### config.mk
export PLATFORM = ihp-sg13g2
export DESIGN_NAME = pc_fetch_sequencer_flat
export DESIGN_NICKNAME = d
export VERILOG_FILES = /design/src/rtl/pc_fetch_sequencer_if.sv /design/src/rtl/pc_fetch_sequencer.sv /design/src/flat_wrapper.sv
export SDC_FILE = /design/constraint.sdc
export NUM_CORES = 1
export LEC_CHECK = 0
export BUFFER_PORTS_ARGS = -buffer_cell sg13g2_buf_2
export CAP_MARGIN = 15
export CORE_UTILIZATION = 53
export CTS_BUF_LIST = sg13g2_buf_4 sg13g2_buf_8 sg13g2_buf_16
export CTS_CLUSTER_SIZE = 6
export DETAILED_ROUTE_END_ITERATION = 8
export PLACE_DENSITY = 0.88
export SLEW_MARGIN = 25
export SYNTH_ARGS = -nofsm -noshare
export SYNTH_HDL_FRONTEND = slang
export SYNTH_SLANG_ARGS = --single-unit
export TNS_END_PERCENT = 1
### constraint.sdc
create_clock -name Clk -period 2.55 [get_ports Clk]
set_input_delay 0.255 -clock Clk [delete_from_list [all_inputs] [get_ports Clk]]
set_output_delay 0.255 -clock Clk [all_outputs]
set_load 0.05 [all_outputs]
### src/rtl/pc_fetch_sequencer_if.sv
// Fetch-stage bus between the PC sequencer and its surroundings
// (PC adder, instruction memory, IF/ID register, hazard and redirect logic).
//
// Signals:
//   PCAddResult  in  to sequencer : PC+4 from the external adder
//   Stall        in  to sequencer : hazard-unit hold request
//   FetchReady   in  to sequencer : IF/ID can take an instruction this cycle
//   BranchTaken / BranchTarget    : taken-branch redirect and destination
//   Jump / JumpTarget             : jump redirect and destination
//   PCResult     out of sequencer : current PC
//   FetchValid   out of sequencer : PCResult addresses a valid fetch
//   FlushIFID    out of sequencer : one-cycle squash pulse for IF/ID
//   Misaligned   out of sequencer : sticky misaligned-redirect trap flag
//   FetchCount   out of sequencer : number of accepted fetches
//   state        out of sequencer : FSM state for observation (0 BOOT, 1 RUN, 2 TRAP)
//
// Handshake: a fetch is accepted on a rising edge when FetchValid=1,
// FetchReady=1 and Stall=0 all hold in the cycle before that edge. FetchValid
// never depends on FetchReady; redirects are not part of the handshake and
// are taken whenever the sequencer is running.
interface pc_fetch_sequencer_if #(
  parameter int COUNT_W = 32
);
  logic [31:0]        PCAddResult;
  logic               Stall;
  logic               FetchReady;
  logic               BranchTaken;
  logic [31:0]        BranchTarget;
  logic               Jump;
  logic [31:0]        JumpTarget;
  logic [31:0]        PCResult;
  logic               FetchValid;
  logic               FlushIFID;
  logic               Misaligned;
  logic [COUNT_W-1:0] FetchCount;
  logic [1:0]         state;

  // master: the sequencer itself
  modport master (
    input  PCAddResult, Stall, FetchReady, BranchTaken, BranchTarget,
           Jump, JumpTarget,
    output PCResult, FetchValid, FlushIFID, Misaligned, FetchCount, state
  );

  // slave: the pipeline logic around it
  modport slave (
    output PCAddResult, Stall, FetchReady, BranchTaken, BranchTarget,
           Jump, JumpTarget,
    input  PCResult, FetchValid, FlushIFID, Misaligned, FetchCount, state
  );
endinterface

### src/rtl/pc_fetch_sequencer.sv
// Program-counter fetch sequencer. Owns the architectural PC, selects the
// next PC from jump, branch or sequential (PC+4) sources, holds under stall
// or backpressure, traps on misaligned redirect targets, pulses an IF/ID
// flush after every redirect and counts accepted fetches.
//
// Ports:
//   Clk    : rising-edge clock
//   Reset  : asynchronous active-low reset
//   bus    : pc_fetch_sequencer_if.master (see interface for signal list)
//
// All outputs are registers; there is no combinational path from any input
// to any output.
module pc_fetch_sequencer #(
  parameter logic [31:0] RESET_PC = 32'h0000_0000,
  parameter int          COUNT_W  = 32
) (
  input  logic                 Clk,
  input  logic                 Reset,
  pc_fetch_sequencer_if.master bus
);

  typedef enum logic [1:0] {
    BOOT = 2'd0,
    RUN  = 2'd1,
    TRAP = 2'd2
  } state_t;

  state_t             state_q;
  logic [31:0]        pc_q;
  logic               valid_q;
  logic               flush_q;
  logic               mis_q;
  logic [COUNT_W-1:0] count_q;

  logic        accept;
  logic        redirect;
  logic [31:0] target;

  // valid_q is only ever 1 in RUN, so accept is automatically 0 in BOOT/TRAP.
  assign accept   = valid_q & bus.FetchReady & ~bus.Stall;
  assign redirect = bus.Jump | bus.BranchTaken;
  // Jump outranks a simultaneous taken branch.
  assign target   = bus.Jump ? bus.JumpTarget : bus.BranchTarget;

  always_ff @(posedge Clk or negedge Reset) begin
    if (!Reset) begin
      state_q <= BOOT;
      pc_q    <= RESET_PC;
      valid_q <= 1'b0;
      flush_q <= 1'b0;
      mis_q   <= 1'b0;
      count_q <= '0;
    end else begin
      flush_q <= 1'b0;
      // Counting follows the handshake alone, independent of any redirect.
      if (accept) begin
        count_q <= count_q + COUNT_W'(1);
      end
      case (state_q)
        BOOT: begin
          state_q <= RUN;
          valid_q <= 1'b1;
        end
        RUN: begin
          if (redirect) begin
            // Redirects ignore Stall/FetchReady and always flush IF/ID.
            flush_q <= 1'b1;
            if (target[1:0] != 2'b00) begin
              state_q <= TRAP;
              valid_q <= 1'b0;
              mis_q   <= 1'b1;
            end else begin
              pc_q <= target;
            end
          end else if (accept) begin
            // Sequential path is never alignment-checked; wraps naturally.
            pc_q <= bus.PCAddResult;
          end
        end
        TRAP: begin
          // Frozen until reset.
          valid_q <= 1'b0;
        end
        default: begin
          state_q <= TRAP;
          valid_q <= 1'b0;
        end
      endcase
    end
  end

  assign bus.PCResult   = pc_q;
  assign bus.FetchValid = valid_q;
  assign bus.FlushIFID  = flush_q;
  assign bus.Misaligned = mis_q;
  assign bus.FetchCount = count_q;
  assign bus.state      = state_q;

endmodule

### src/flat_wrapper.sv
// flat-port wrapper written by rule: the top's interface ports become plain ports
module pc_fetch_sequencer_flat 
#(
  parameter logic [31:0] RESET_PC = 32'h0000_0000,
  parameter int          COUNT_W  = 32
)
  (Clk, Reset, bus_PCAddResult, bus_Stall, bus_FetchReady, bus_BranchTaken, bus_BranchTarget, bus_Jump, bus_JumpTarget, bus_PCResult, bus_FetchValid, bus_FlushIFID, bus_Misaligned, bus_FetchCount, bus_state);
  pc_fetch_sequencer_if #(.COUNT_W(COUNT_W)) bus_i ();
  input  logic Clk;
  input  logic Reset;
  input wire logic [$bits(bus_i.PCAddResult)-1:0] bus_PCAddResult;
  input wire logic [$bits(bus_i.Stall)-1:0] bus_Stall;
  input wire logic [$bits(bus_i.FetchReady)-1:0] bus_FetchReady;
  input wire logic [$bits(bus_i.BranchTaken)-1:0] bus_BranchTaken;
  input wire logic [$bits(bus_i.BranchTarget)-1:0] bus_BranchTarget;
  input wire logic [$bits(bus_i.Jump)-1:0] bus_Jump;
  input wire logic [$bits(bus_i.JumpTarget)-1:0] bus_JumpTarget;
  output wire logic [$bits(bus_i.PCResult)-1:0] bus_PCResult;
  output wire logic [$bits(bus_i.FetchValid)-1:0] bus_FetchValid;
  output wire logic [$bits(bus_i.FlushIFID)-1:0] bus_FlushIFID;
  output wire logic [$bits(bus_i.Misaligned)-1:0] bus_Misaligned;
  output wire logic [$bits(bus_i.FetchCount)-1:0] bus_FetchCount;
  output wire logic [$bits(bus_i.state)-1:0] bus_state;
  assign bus_i.PCAddResult = bus_PCAddResult;
  assign bus_i.Stall = bus_Stall;
  assign bus_i.FetchReady = bus_FetchReady;
  assign bus_i.BranchTaken = bus_BranchTaken;
  assign bus_i.BranchTarget = bus_BranchTarget;
  assign bus_i.Jump = bus_Jump;
  assign bus_i.JumpTarget = bus_JumpTarget;
  assign bus_PCResult = bus_i.PCResult;
  assign bus_FetchValid = bus_i.FetchValid;
  assign bus_FlushIFID = bus_i.FlushIFID;
  assign bus_Misaligned = bus_i.Misaligned;
  assign bus_FetchCount = bus_i.FetchCount;
  assign bus_state = bus_i.state;
  pc_fetch_sequencer #(.RESET_PC(RESET_PC), .COUNT_W(COUNT_W)) u_core (.Clk(Clk), .Reset(Reset), .bus(bus_i));
endmodule
Word-level counts from Yosys, hierarchy flattened
Index checks and enable logic that the tools add are counted.
{"block": "totals", "register_bits": 69, "inputBits": 102, "word_cells": 36}
{"block": "op_classes", "n_addsub": 1, "eq_ne": 5, "muxes": 12, "bitwise": 5, "reduce_logical": 7}
{"cell": "$mux W32", "n": 4}
{"cell": "$add A32 B1 Y32 const B", "n": 1}
{"cell": "$reduce_and A3 Y1", "n": 3}
{"cell": "$pmux W2 S3", "n": 1}
{"cell": "$mux W1", "n": 4}
{"cell": "$mux W2", "n": 2}
{"cell": "$ne A2 B1 Y1 const B", "n": 2}
{"cell": "$reduce_bool A2 Y1", "n": 2}
{"cell": "$and A1 B1 Y1", "n": 2}
{"cell": "$eq A2 B1 Y1 const B", "n": 1}
{"cell": "$eq A2 B2 Y1 const B", "n": 1}
{"cell": "$logic_not A2 Y1", "n": 1}
{"cell": "$ne A2 B2 Y1 const B", "n": 1}
{"cell": "$not A1 Y1", "n": 2}
{"cell": "$pmux W1 S2", "n": 1}
{"cell": "$reduce_and A2 Y1", "n": 1}
{"cell": "$or A1 B1 Y1", "n": 1}

Depth between registers and ports, before layout
Gate-level depths: netlist of run 1.
{"block": "logic_depth", "word_depth": 5, "mapped_depth": 7, "ltp_nobuf": 4}

Least setup slack after synthesis of run 1
Ideal clock, no wire load.
{"block": "synth_timing", "path_kind": "register -> register", "startpoint": "reg u_core.count_q[12], in the netlist u_core.bus.FetchCount[12]", "endpoint": "reg u_core.count_q[27], in the netlist u_core.bus.FetchCount[27]", "setup_time_ns": 0.130, "arrival_time_ns": 1.188, "required_ns": 2.420, "slack_ns": 1.232, "path_stages_with_launch": 7, "n_path_buf": 2, "cell_sequence": "dfrbpq_1 > and4_1 > nand4_1 > buf_2 > buf_4 > nor4_2 > xor2_1"}
{"block": "synth_via", "elab_chain_len": 1}
{"element": "from (decl)", "line_no": "pc_fetch_sequencer.sv:33", "text": "logic [COUNT_W-1:0] count_q;"}
{"element": "from (signal assigned)", "line_no": "pc_fetch_sequencer.sv:57", "text": "count_q <= count_q + COUNT_W'(1);"}
{"element": "$add A32 B1 Y32", "line_no": "pc_fetch_sequencer.sv:57"}
Every way passes these cells.
A chain may end at the register's enable or synchronous reset.

Worst setup path after layout of run 1
{"block": "layout_timing", "startpoint": "reg u_core.valid_q, in the netlist u_core.bus.FetchValid", "endpoint": "reg u_core.count_q[19], in the netlist u_core.bus.FetchCount[19]"}
{"block": "layout_via", "elab_chain_len": 2}
{"element": "from (decl)", "line_no": "pc_fetch_sequencer.sv:30", "text": "logic valid_q;"}
{"element": "from (signal assigned)", "line_no": "pc_fetch_sequencer.sv:49", "text": "valid_q <= 1'b0;"}
{"element": "from (signal assigned)", "line_no": "pc_fetch_sequencer.sv:62", "text": "valid_q <= 1'b1;"}
{"element": "from (signal assigned)", "line_no": "pc_fetch_sequencer.sv:70", "text": "valid_q <= 1'b0;"}
{"element": "$and A1 B1 Y1 (2 in series)", "line_no": "pc_fetch_sequencer.sv:40", "text": "assign accept = valid_q & bus.FetchReady & ~bus.Stall;"}
Every way passes these cells.

==> results by stage, run 1 <==
Floorplanning:
- The tap cell count is 0.
- The floorplan row count is 29.
- The horizontal die dimension is 146.5 um.
- Once the floorplan was initialized, standard cells occupied 54.22% of the core.
- The area of the die is 21,460 um2.
- In this run the vertical extent of the chip is 146.5 um.
- The I/O pin total is 171.
- The placeable core area is 12,150 um2.

Worst setup path:
- Data on the critical path is required at its endpoint by 2.88 ns.
- The start-to-end type of the worst setup path is register to register.
- The critical-path maximum fanout is 8.
- The endpoint identified for the worst register-to-register timing path is u_core.bus.FetchCount[19]$_DFFE_PN0P_.
- The type of origin of the critical path is a register.
- STA classifies the critical path endpoint as a register.
- Across all register-to-register paths, the minimum setup slack is 0.96 ns.
- Counting cells, the worst reg-to-reg path comes to 7.
- The worst path arrival time is 1.92 ns.
- The startpoint identified for the worst register-to-register timing path is u_core.bus.FetchValid$_DFFE_PN0P_.

Outcome:
- The final reports fail on fanout limit.
- The flow ran to the end, but the final reports show violations.

Logic synthesis:
- After synthesis, the largest area contributor takes up 51.29% of total cell area.
- The leading area contributor after synthesis is dfrbpq_1.
- The number of nets handed over by synthesis was 466.
- Synthesis instantiated 25 different standard cells from the library.
- The synthesized instance count is 364.
- The cell area that synthesis handed to floorplanning was 6590 um2.
- Summing the sequential cell areas from Yosys gives 51.29% of the chip area.
- The post-synthesis sequential element count is 69.
- Among all flip-flop cells after synthesis, the most frequent one is dfrbpq_1.
- Yosys attributes the largest share of cell area to dfrbpq_1 (51%), mux2_1 (8.8%), o21ai_1 (4.8%), nand2_1 (4.7%), a21oi_1 (4.7%).
- Dividing the synthesized area by the synthesized cell count gives 18.10 um2.
- The number of warnings reported in the yosys synthesis log is 1.

Clock network:
- The clock input transition at the sequential cells of the worst setup and hold paths is 0.03 ns.
- The TritonCTS buffer count is 17.
- TritonCTS built the clock tree.
- The library cell used as clock root buffer is buf_4.
- The post-CTS repair timing setup buffer count is 0.
- For this design, the sink count on the clock tree is 69.
- The maximum clock path buffer count is 2.
- Clock latency on the worst-skew pair, taken at its later pin, is 0.45 ns.
- The number of hold buffers added after CTS was 0.
- The maximum level of the CTS H-tree is 4.
- In this run, post-CTS repair resized a total of 0 instances.

Pwr:
- The power density relative to cell area is 468.5 nW/um2.
- IR analysis of the VDD net gives a maximum drop of 6.402 mV.
- For this design the static power due to leakage is 270.9 nW.

Timing:
- The number of max-fanout violations in the final report came to 1.
- Setup violations remaining at the end of the flow were counted as 0.
- The transition time at the pin with the least slew margin is 0.4038 ns.
- The final critical path takes up 62.19% of the cycle.
- The fmax is 630.6 MHz.
- Setup total negative slack on the finished layout was measured at 0 ns.
- The worst pin sits at a relative slew slack of 83.90%.
- The final max-slew violation count came to 0.
- The time the worst path needs with I/O delays and setup is 1.586 ns.
- The hold violation count in the final report is 0.
- Setup repair after global routing left no endpoint under its margin.
- The worst clock skew on the final layout is 0.006102 ns.

GRT:
- The number of global-route vias before repair is 3,432.
- Global routing consumed, over all layers together, 9.382% of the routing resources.
- The first global-routing pass estimated 22.68 mm of wire.
- The number of antenna violations at the first check in global routing is 0.
- For this run the aggregate overflow at the end of global routing stands at 0.
- The maximum number of pins on one net before global-route repair is 17.

Final layout:
- The most frequent standard cell in the layout excluding fill and tap cells is buf_2.
- The area added between synthesis and finish is 36.84%.
- The final-stage net count is 674.
- The library cells used most frequently in the layout, excluding fill and tap cells, are buf_2 (170), dfrbpq_1 (69), buf_1 (44).
- In the final layout, the share of cells above drive strength 1 is 33.91%.
- The antenna cell count is 0.
- Once layout is complete, the utilization of the core stands at 74.19%.

Run:
- The number of maximum-capacitance violations is 0.

Detailed routing:
- In the final routing, the length of wire on Metal2 measures 7.744 mm.
- The number of remaining DRC errors is 0.
- After detailed routing, the Metal3 layer carries 6.713 mm of wire.
- In this run the remaining antenna-violating nets after routing total 0.
- After detailed routing, the average wire length per cell comes to 25.38 um.
- The detailed router used layers up to and including Metal4.
- The vias after detailed routing is 3,253.
- Detailed routing placed a total of 289 um of wire on Metal4.
- The number of detailed-route iterations in the first pass is 4.
- The average vias per placed instance is 5.599.
- The number of DRC markers after the initial detailed-route iteration is 186.
- The wire length reported by the detailed router is 14.75 mm.

Placement:
- The final estimated routing congestion in global placement is 0.6155.
- Summed over all nets, the half-perimeter wirelength after detailed placement is 12.31 mm.
- Port buffering added 170 buffers.

Hold path:
- The type of the most critical hold path is primary input to async pin.
[cell usage after synthesis (5+ instances only)]
cell,instances
nand2_1,43
inv_1,9
xor2_1,21
dfrbpq_1,69
a21oi_1,34
xnor2_1,11
nand3_1,8
nor3_1,9
o21ai_1,35
nor2_1,5
nor2b_1,33
buf_1,16
nor4_2,10
mux2_1,32
[critical path: stages (launching register included)]
cell	delay, ns
dfrbpq_1	0.20
nand3b_1	0.10
buf_1	0.15
or4_1	0.32
buf_1	0.17
buf_1	0.17
nor4_1	0.22
xor2_1	0.14
[final cells by class]
cell class | count | area [um2]
Multi-Input combinational cell | 261 | 2927
Clock inverter | 11 | 59.88
Fill cell | 530 | 3137
Clock buffer | 17 | 740.3
Timing Repair Buffer | 214 | 1862
Inverter | 9 | 48.99
Sequential cell | 69 | 3380
[worst max-delay path by stage]
stage | from | to | slack [ns] | cells past startpoint
6_report | u_core.bus.FetchValid$_DFFE_PN0P_ | u_core.bus.FetchCount[19]$_DFFE_PN0P_ | 0.96 | 7
5_1_grt | u_core.bus.FetchValid$_DFFE_PN0P_ | u_core.bus.FetchCount[19]$_DFFE_PN0P_ | 0.89 | 7
4_1_cts | u_core.bus.FetchValid$_DFFE_PN0P_ | u_core.bus.FetchCount[19]$_DFFE_PN0P_ | 0.99 | 7
3_5_place_dp | bus_Stall | u_core.bus.FetchCount[19]$_DFFE_PN0P_ | 0.85 | 8
3_3_place_gp | bus_Stall | u_core.bus.FetchCount[19]$_DFFE_PN0P_ | 0.92 | 8
2_1_floorplan | u_core.bus.FetchCount[12]$_DFFE_PN0P_ | u_core.bus.FetchCount[27]$_DFFE_PN0P_ | 1.23 | 6
[layer usage]
metal,vias up,track usage [%]
Metal5,-,0
Metal4,0,0.04304
Metal3,70,15.09
Metal2,1448,23.37
Metal1,1735,-
[sequential cells by signal (all words and copies together) (netlist names)]
| register | count |
|---|---|
| u_core.bus.FlushIFID | 1 |
| u_core.bus.Misaligned | 1 |
| u_core.bus.state | 2 |
| u_core.bus.FetchValid | 1 |
| u_core.bus.FetchCount | 32 |
| u_core.bus.PCResult | 32 |
[logic make-up (layout without fill, tap and decap cells)]
kind of cell	count (synthesis)	after routing	share of synthesized area (%)
xor+xnor	32	32	7.048
flops	69	69	51.29
buf+inv	34	251	4.295
simple gates	126	126	18.67
mux	32	32	8.811
compound gates	71	71	9.884
[metrics by stage]
stage          area, um2  std cells  setup slack (ns)  hold WS, ns  power (mW)
4_1_cts             9018        581            0.9856      0.01286       4.256
6_report            9018        581            0.9641      0.02136       4.225
5_1_grt             9018        581            0.8854      0.01043       4.366
3_5_place_dp        8217        553            0.8549       0.2795       2.909
3_3_place_gp        8217        553            0.9244       0.2671       2.886
2_1_floorplan       6590        364             1.232       0.3520       2.546
[power by group]
group          internal (mW)  switching, mW
sequential              1.82          0.104
clock                  0.969          0.367
combinational          0.329          0.638
total                   3.12           1.11
Power figures use the tool's default switching activity.
==> inputs of run 2 (changes only) <==
--- a/config.mk
+++ b/config.mk
@@ -7,11 +7,11 @@
 export LEC_CHECK = 0
 export BUFFER_PORTS_ARGS = -buffer_cell sg13g2_buf_2
 export CAP_MARGIN = 15
-export CORE_UTILIZATION = 53
+export CORE_UTILIZATION = 45
 export CTS_BUF_LIST = sg13g2_buf_4 sg13g2_buf_8 sg13g2_buf_16
 export CTS_CLUSTER_SIZE = 6
 export DETAILED_ROUTE_END_ITERATION = 8
-export PLACE_DENSITY = 0.88
+export PLACE_DENSITY = 0.8
 export SLEW_MARGIN = 25
 export SYNTH_ARGS = -nofsm -noshare
 export SYNTH_HDL_FRONTEND = slang
==> constraint.sdc (replaced) <==
create_clock -name Clk -period 1.3 [get_ports Clk]
set_input_delay 0.13 -clock Clk [delete_from_list [all_inputs] [get_ports Clk]]
set_output_delay 0.13 -clock Clk [all_outputs]
set_load 0.05 [all_outputs]
==> results by stage, run 2 (synthesis results as in run 1) <==
Clock network:
- The TritonCTS buffer count is 17 (unchanged).
- The clock sink count is 69 (unchanged).
- The maximum clock path buffer count is 2 (unchanged).
- The library cell used as clock root buffer is buf_4 (unchanged).
- The maximum level of the CTS H-tree is 4 (unchanged).
- The clock latency of the later-clocked register in the worst-skew pair came to 0.46 ns (was 0.45 ns).
- The clock input transition at the sequential cells of the worst setup and hold paths is 0.04 ns (was 0.03 ns).
- The TritonCTS clock tree is built (unchanged).

Floorplanning:
- The floorplan row count is 31 (was 29).
- The area of the die is 24,340 um2 (was 21,460 um2).
- The tap cell count is 0 (unchanged).
- The horizontal die dimension is 156.0 um (was 146.5 um).
- The initial core utilization is 46.68% (was 54.22%).
- The I/O pin total is 171 (unchanged).
- The placeable core area is 14,120 um2 (was 12,150 um2).
- The vertical die dimension was 156.0 um (was 146.5 um).

Detailed routing:
- The number of DRC markers after the initial detailed-route iteration is 208 (was 186).
- The routed wire length on Metal4 is 722 um (was 289 um).
- The wire length reported by the detailed router was 16.73 mm (was 14.75 mm).
- The number of detailed-route iterations in the first pass is 4 (unchanged).
- The Metal3 layer wire length in the routed design is 6.963 mm (was 6.713 mm).
- The sum of routed wire segments on Metal2 is 9.039 mm (was 7.744 mm).
- The number of remaining DRC errors is 0 (unchanged).
- The detailed-route wire length per cell is 26.22 um (was 25.38 um).
- The average vias per placed instance came to 5.487 (was 5.599).
- The post-route antenna net violation count is 0 (unchanged).
- The vias after detailed routing is 3,501 (was 3,253).

Pwr:
- The part of the total power dissipated in sequential elements is 44.7% (was 45.5%).
- The maximum resistive drop on vdd is 16.88 mV (was 6.402 mV).
- The internal power was 6.203 mW (was 3.116 mW).
- The net switching power is 2.224 mW (was 1.108 mW).
- The power density relative to cell area is 856.8 nW/um2 (was 468.5 nW/um2).
- The net switching fraction of the power came to 26.39% (was 26.23%).
- The share of total power in the clock network is 31.6% (about the same).
- The total power of the final layout is 8.428 mW (was 4.225 mW).
- The combinational cell fraction of total power is 23.7% (was 22.9%).
- The leakage power of the design came to 358.9 nW (was 270.9 nW).

Timing:
- Unrepaired setup endpoints after global routing: false (unchanged).
- The final cycle utilization of the critical path is 92.66% (was 62.19%).
- The final max-slew violation count is 0 (unchanged).
- The transition time at the pin with the least slew margin was 0.3252 ns (was 0.4038 ns).
- The worst clock skew on the final layout is 0.009866 ns (was 0.006102 ns).
- The relative max-transition margin came to 87.03% (was 83.90%).
- The total negative setup slack is 0 ns (unchanged).
- The count of final setup violators is 0 (unchanged).
- The fmax is 830.2 MHz (was 630.6 MHz).
- The time the worst path needs with I/O delays and setup is 1.205 ns (was 1.586 ns).
- The number of max-fanout violations in the final report came to 1 (unchanged).
- The hold violation count in the final report is 0 (unchanged).

Final layout:
- The area added between synthesis and finish was 49.26% (was 36.84%).
- The share of cells above drive strength 1 is 33.54% (was 33.91%).
- The total of fill cells in the finished design is 624 (was 530).
- The most frequent standard cell in the layout excluding fill and tap cells is buf_2 (unchanged).
- The antenna cell count is 0 (unchanged).
- The final-stage net count is 727 (was 674).
- Leading cell types in the layout, fill and taps excluded: buf_2 (178), dfrbpq_1 (65), buf_1 (46) (was buf_2 (170), dfrbpq_1 (69), buf_1 (44)).

GRT:
- The total grt overflow is 0 (unchanged).
- The total global-route track usage was 9.338% (was 9.382%).
- The number of antenna violations at the first check in global routing is 0 (unchanged).
- The global-route wire length before repair came to 25.26 mm (was 22.68 mm).
- The maximum number of pins on one net before global-route repair came to 17 (unchanged).
- The number of global-route vias before repair is 3,604 (was 3,432).

Placement:
- The number of buffers inserted by port buffering is 170 (unchanged).
- The final estimated routing congestion in global placement came to 0.5879 (was 0.6155).
- The detailed placement HPWL came to 12.83 mm (was 12.31 mm).

Worst setup path:
- The delay of the slowest cell on the worst path is 0.21 ns (was 0.32 ns).
- The critical-path maximum fanout is 8 (unchanged).
- The critical path's slowest cell is dfrbpq_1 (was or4_1).
- The start-to-end type of the worst setup path is register to register (unchanged).
- The count of buffer and inverter cells on the critical path is 2 (was 3).
- The worst endpoint required time is 1.62 ns (was 2.88 ns).
- The cell class contributing the biggest share of worst-path delay is simple AND/OR/NAND/NOR gates (unchanged).
- Cell-by-cell listing of the critical path: and4_1 > nand4_1 > buf_2 > buf_4 > nor4_2 > xor2_1 (was nand3b_1 > buf_1 > or4_1 > buf_1 > buf_1 > nor4_1 > xor2_1).
- The nature of the critical path endpoint is a register (unchanged).
- The type of origin of the critical path is a register (unchanged).
- The worst path arrival time was 1.53 ns (was 1.92 ns).

Hold path:
- The type of the most critical hold path is primary input to register (was primary input to async pin).

Outcome:
- Violated checks: fanout limit (unchanged).
- Result of the run: complete, but fails checks (unchanged).

Run:
- The number of maximum-capacitance violations is 0 (unchanged).
==> run 2: area by class of cell <==
| type | instances | area [um2] | share of cell area [%] |
|---|---|---|---|
| Timing Repair Buffer | 267 | 2651 | 26.95 |
| Inverter | 9 | 48.99 | 0.4981 |
| Multi-Input combinational cell | 261 | 2927 | 29.75 |
| Clock inverter | 15 | 81.65 | 0.8301 |
| Clock buffer | 17 | 740.3 | 7.526 |
| Sequential cell | 69 | 3387 | 34.44 |
==> run 2: path summary, 6_finish.rpt <==
check | start | end | slack (ns) | cells past startpoint
max in group asynchronous | Reset | u_core.bus.FetchCount[25]$_DFFE_PN0P_ | 0.58 | 4
worst max register to register | u_core.bus.FetchCount[13]$_DFFE_PN0P_ | u_core.bus.FetchCount[18]$_DFFE_PN0P_ | 0.1 | 6
worst max-delay path | u_core.bus.FetchCount[13]$_DFFE_PN0P_ | u_core.bus.FetchCount[18]$_DFFE_PN0P_ | 0.1 | 6
worst min register to register | u_core.bus.FetchCount[31]$_DFFE_PN0P_ | u_core.bus.FetchCount[31]$_DFFE_PN0P_ | 0.28 | 1
min in group asynchronous | Reset | u_core.bus.PCResult[31]$_DFFE_PN0P_ | 0.28 | 2
worst min-delay path | bus_BranchTarget[24] | u_core.bus.PCResult[24]$_DFFE_PN0P_ | 0.008 | 4
==> run 2: routing by layer <==
layer | track usage [%] | share of wire (%)
Metal3 | 13.81 | 42
Metal4 | 0.03759 | 4.3
Metal5 | 0 | 0.030
Metal2 | 24.76 | 54
==> run 2: what timing repair did <==
item	CTS	global route
hold endpoints to repair	39	0
setup buffers	0	3
endpoints found under the setup margin	0	19
gates resized for setup	0	1
hold buffers	38	0
==> run 2: stage by stage <==
step	utilization (%)	instance area [um2]	hold WS, ns	cells	setup WS (ns)
5_1_grt	69.67	9836	0.003523	638	0.004023
3_5_place_dp	59.23	8363	0.2815	565	0.03327
3_3_place_gp	59.23	8363	0.2675	565	0.09433
2_1_floorplan	-	6597	0.2270	364	-0.001238
6_report	69.67	9836	0.008165	638	0.09547
4_1_cts	69.45	9805	0.0002311	635	0.02791
==> run 2: worst reg2reg max path: stages (launching register included) <==
cell      delay [ns]
dfrbpq_1        0.21
and4_1          0.21
nand4_1         0.13
buf_2           0.13
buf_4           0.11
nor4_2          0.14
xor2_1          0.14
==> run 2: power by group through the flow <==
stage          registers (mW)  clock network (mW)  logic (mW)
6_report                 3.77                2.66        2.00
5_1_grt                  3.82                2.80        2.09
4_1_cts                  3.78                2.70        2.00
3_5_place_dp             3.80                   0        1.94
3_3_place_gp             3.79                   0        1.90
2_1_floorplan            4.62                   0       0.379
==> inputs of run 3 (changes only) <==
--- a/config.mk
+++ b/config.mk
@@ -7,11 +7,11 @@
 export LEC_CHECK = 0
 export BUFFER_PORTS_ARGS = -buffer_cell sg13g2_buf_2
 export CAP_MARGIN = 15
-export CORE_UTILIZATION = 45
+export CORE_UTILIZATION = 53
 export CTS_BUF_LIST = sg13g2_buf_4 sg13g2_buf_8 sg13g2_buf_16
 export CTS_CLUSTER_SIZE = 6
 export DETAILED_ROUTE_END_ITERATION = 8
-export PLACE_DENSITY = 0.8
+export PLACE_DENSITY = 0.88
 export SLEW_MARGIN = 25
 export SYNTH_ARGS = -nofsm -noshare
 export SYNTH_HDL_FRONTEND = slang
==> constraint.sdc (replaced) <==
create_clock -name Clk -period 1.5 [get_ports Clk]
set_input_delay 0.15 -clock Clk [delete_from_list [all_inputs] [get_ports Clk]]
set_output_delay 0.15 -clock Clk [all_outputs]
set_load 0.05 [all_outputs]
==> results by stage, run 3 (synthesis results as in run 1) <==
Timing:
- The transition time at the pin with the least slew margin is 0.3326 ns (was 0.3252 ns).
- The total negative setup slack is 0 ns (unchanged).
- The final max-slew violation count was 0 (unchanged).
- The count of final setup violators came to 0 (unchanged).
- The final cycle utilization of the critical path was 92.82% (was 92.66%).
- The time the worst path needs with I/O delays and setup came to 1.392 ns (was 1.205 ns).
- The worst hold slack across all endpoints is 0.007188 ns (was 0.008165 ns).
- The hold violation count in the final report is 0 (unchanged).
- The number of max-fanout violations in the final report is 1 (unchanged).
- The fmax is 718.2 MHz (was 830.2 MHz).
- Unrepaired setup endpoints after global routing: false (unchanged).
- The worst clock skew on the final layout is 0.01053 ns (was 0.009866 ns).
- The relative max-transition margin is 86.74% (was 87.03%).

Final layout:
- The final instance area is 9604 um2 (was 9836 um2).
- The final-stage net count was 713 (was 727).
- The area added between synthesis and finish came to 45.73% (was 49.26%).
- The antenna cell count is 0 (unchanged).
- Leading cell types in the layout, fill and taps excluded: buf_2 (172), dfrbpq_1 (69), buf_1 (48) (was buf_2 (178), dfrbpq_1 (65), buf_1 (46)).
- The share of cells above drive strength 1 is 32.10% (was 33.54%).
- The most frequent standard cell in the layout excluding fill and tap cells was buf_2 (unchanged).

Pwr:
- The combinational cell fraction of total power is 23.6% (was 23.7%).
- The share of total power in the clock network was 31.3% (was 31.6%).
- The power density relative to cell area is 756.8 nW/um2 (was 856.8 nW/um2).
- The part of the total power dissipated in sequential elements is 45.1% (was 44.7%).
- The leakage power of the design was 248.9 nW (was 358.9 nW).
- The internal power is 5.348 mW (was 6.203 mW).
- The net switching fraction of the power was 26.42% (was 26.39%).
- The net switching power is 1.920 mW (was 2.224 mW).
- The maximum resistive drop on vdd is 13.21 mV (was 16.88 mV).

Clock network:
- The maximum clock path buffer count came to 2 (unchanged).
- The total of cells resized after clock tree synthesis came to 0 (unchanged).
- The clock sink count is 69 (unchanged).
- The maximum level of the CTS H-tree is 4 (unchanged).
- The library cell used as clock root buffer is buf_4 (unchanged).
- The clock latency of the later-clocked register in the worst-skew pair came to 0.46 ns (about the same).
- The TritonCTS buffer count is 17 (unchanged).
- The TritonCTS clock tree is built (unchanged).
- The clock input transition at the sequential cells of the worst setup and hold paths came to 0.03 ns (was 0.04 ns).

Placement:
- The cell area after placement is 8257 um2 (was 8363 um2).
- The detailed placement HPWL is 12.54 mm (was 12.83 mm).
- The number of buffers inserted by port buffering is 170 (unchanged).
- The final estimated routing congestion in global placement is 0.6078 (was 0.5879).

Floorplanning:
- The placeable core area was 12,150 um2 (was 14,120 um2).
- The area of the die came to 21,460 um2 (was 24,340 um2).
- The vertical die dimension was 146.5 um (was 156.0 um).
- The initial core utilization is 54.22% (was 46.68%).
- The floorplan row count was 29 (was 31).
- The horizontal die dimension was 146.5 um (was 156.0 um).
- The I/O pin total came to 171 (unchanged).
- The tap cell count was 0 (unchanged).

Detailed routing:
- The post-route antenna net violation count was 0 (unchanged).
- The vias after detailed routing is 3,567 (was 3,501).
- The number of DRC markers after the initial detailed-route iteration is 237 (was 208).
- The number of remaining DRC errors was 0 (unchanged).
- The detailed-route wire length per cell is 26.73 um (was 26.22 um).
- The average vias per placed instance is 5.753 (was 5.487).
- The wire length reported by the detailed router was 16.57 mm (was 16.73 mm).
- The number of detailed-route iterations in the first pass is 4 (unchanged).

Worst setup path:
- The start-to-end type of the worst setup path is register to register (unchanged).
- The nature of the critical path endpoint is a register (unchanged).
- The delay of the slowest cell on the worst path came to 0.28 ns (was 0.21 ns).
- The critical-path maximum fanout is 7 (was 8).
- The worst path arrival time came to 1.73 ns (was 1.53 ns).
- The worst endpoint required time is 1.84 ns (was 1.62 ns).
- The worst reg-to-reg setup slack is 0.11 ns (was 0.1 ns).
- The endpoint of the worst register-to-register path is u_core.bus.FetchCount[31]$_DFFE_PN0P_ (was u_core.bus.FetchCount[18]$_DFFE_PN0P_).
- The first element of the critical path is u_core.bus.FetchCount[12]$_DFFE_PN0P_ (was u_core.bus.FetchCount[13]$_DFFE_PN0P_).
- The critical path's slowest cell is nand4_1 (was dfrbpq_1).
- The worst setup path endpoint is u_core.bus.FetchCount[31]$_DFFE_PN0P_ (was u_core.bus.FetchCount[18]$_DFFE_PN0P_).
- The launch point of the worst reg-to-reg path is u_core.bus.FetchCount[12]$_DFFE_PN0P_ (was u_core.bus.FetchCount[13]$_DFFE_PN0P_).
- Cell-by-cell listing of the critical path: and4_1 > nand4_1 > buf_2 > nor4_1 > xor2_1 (was and4_1 > nand4_1 > buf_2 > buf_4 > nor4_2 > xor2_1).
- The type of origin of the critical path is a register (unchanged).
- The worst reg2reg path depth was 5 (was 6).

Outcome:
- Result of the run: complete, but fails checks (unchanged).
- Violated checks: fanout limit (unchanged).

Hold path:
- The startpoint of the worst hold path is bus_JumpTarget[17] (was bus_BranchTarget[24]).
- The type of the most critical hold path is primary input to register (unchanged).

GRT:
- The global-route wire length before repair came to 24.93 mm (was 25.26 mm).
- The total global-route track usage is 10.47% (was 9.338%).
- The number of global-route vias before repair is 3,640 (was 3,604).
- The maximum number of pins on one net before global-route repair is 17 (unchanged).
- The number of antenna violations at the first check in global routing came to 0 (unchanged).
- The total grt overflow was 0 (unchanged).

Run:
- The number of maximum-capacitance violations came to 0 (unchanged).
==> run 3: power groups by stage <==
stage	clock [mW]	combinational, mW	sequential (mW)
floorplan	0	0.328	4.00
global placement	0	1.63	3.29
detailed placement	0	1.65	3.31
CTS	2.31	1.70	3.28
global route	2.40	1.78	3.32
finish	2.28	1.72	3.28
==> run 3: worst min-delay path by stage <==
stage,to,slack [ns],cells past startpoint
after global routing,u_core.bus.PCResult[17]$_DFFE_PN0P_,0.002,4
after floorplan,u_core.bus.FetchCount[0]$_DFFE_PN0P_,0.25,0
final,u_core.bus.PCResult[17]$_DFFE_PN0P_,0.007,4
after CTS,u_core.bus.PCResult[6]$_DFFE_PN0P_,0.0005,4
after global placement,u_core.bus.FetchCount[31]$_DFFE_PN0P_,0.27,1
after detailed placement,u_core.bus.FetchCount[31]$_DFFE_PN0P_,0.27,1
==> run 3: cell type report <==
type,instances,area (um2)
Sequential cell,69,3380
Multi-Input combinational cell,261,2927
Fill cell,469,2551
Timing Repair Buffer,253,2448
Clock buffer,17,740.3
Clock inverter,11,59.88
Inverter,9,48.99
==> run 3: through the flow <==
stage / cells / utilization, % / setup WS [ns] / total power, mW
2_1_floorplan: 364 / - / 0.1824 / 4.328
3_3_place_gp: 558 / 67.94 / 0.2012 / 4.914
3_5_place_dp: 558 / 67.94 / 0.1265 / 4.956
4_1_cts: 617 / 78.68 / 0.1136 / 7.290
5_1_grt: 620 / 79.01 / 0.008074 / 7.509
6_report: 620 / 79.01 / 0.1077 / 7.268
==> run 3: per-layer routing <==
layer | wire length, um | track usage [%]
Metal5 | 3 | 0
Metal4 | 763 | 0.3873
Metal2 | 8502 | 26.58
Metal3 | 7302 | 16.20
==> run 3: worst max-delay path: cells and delay by family, from the launching register on <==
kind | cells | cell delay [ns]
buffers and inverters | 1 | 0.21
XOR/XNOR | 1 | 0.14
flip-flops | 1 | 0.23
AND/OR/NAND/NOR | 3 | 0.71
==> run 3: timing repair <==
action	CTS	global route
setup buffers	0	1
hold endpoints to repair	31	2
hold buffers	31	2
endpoints found under the setup margin	0	1
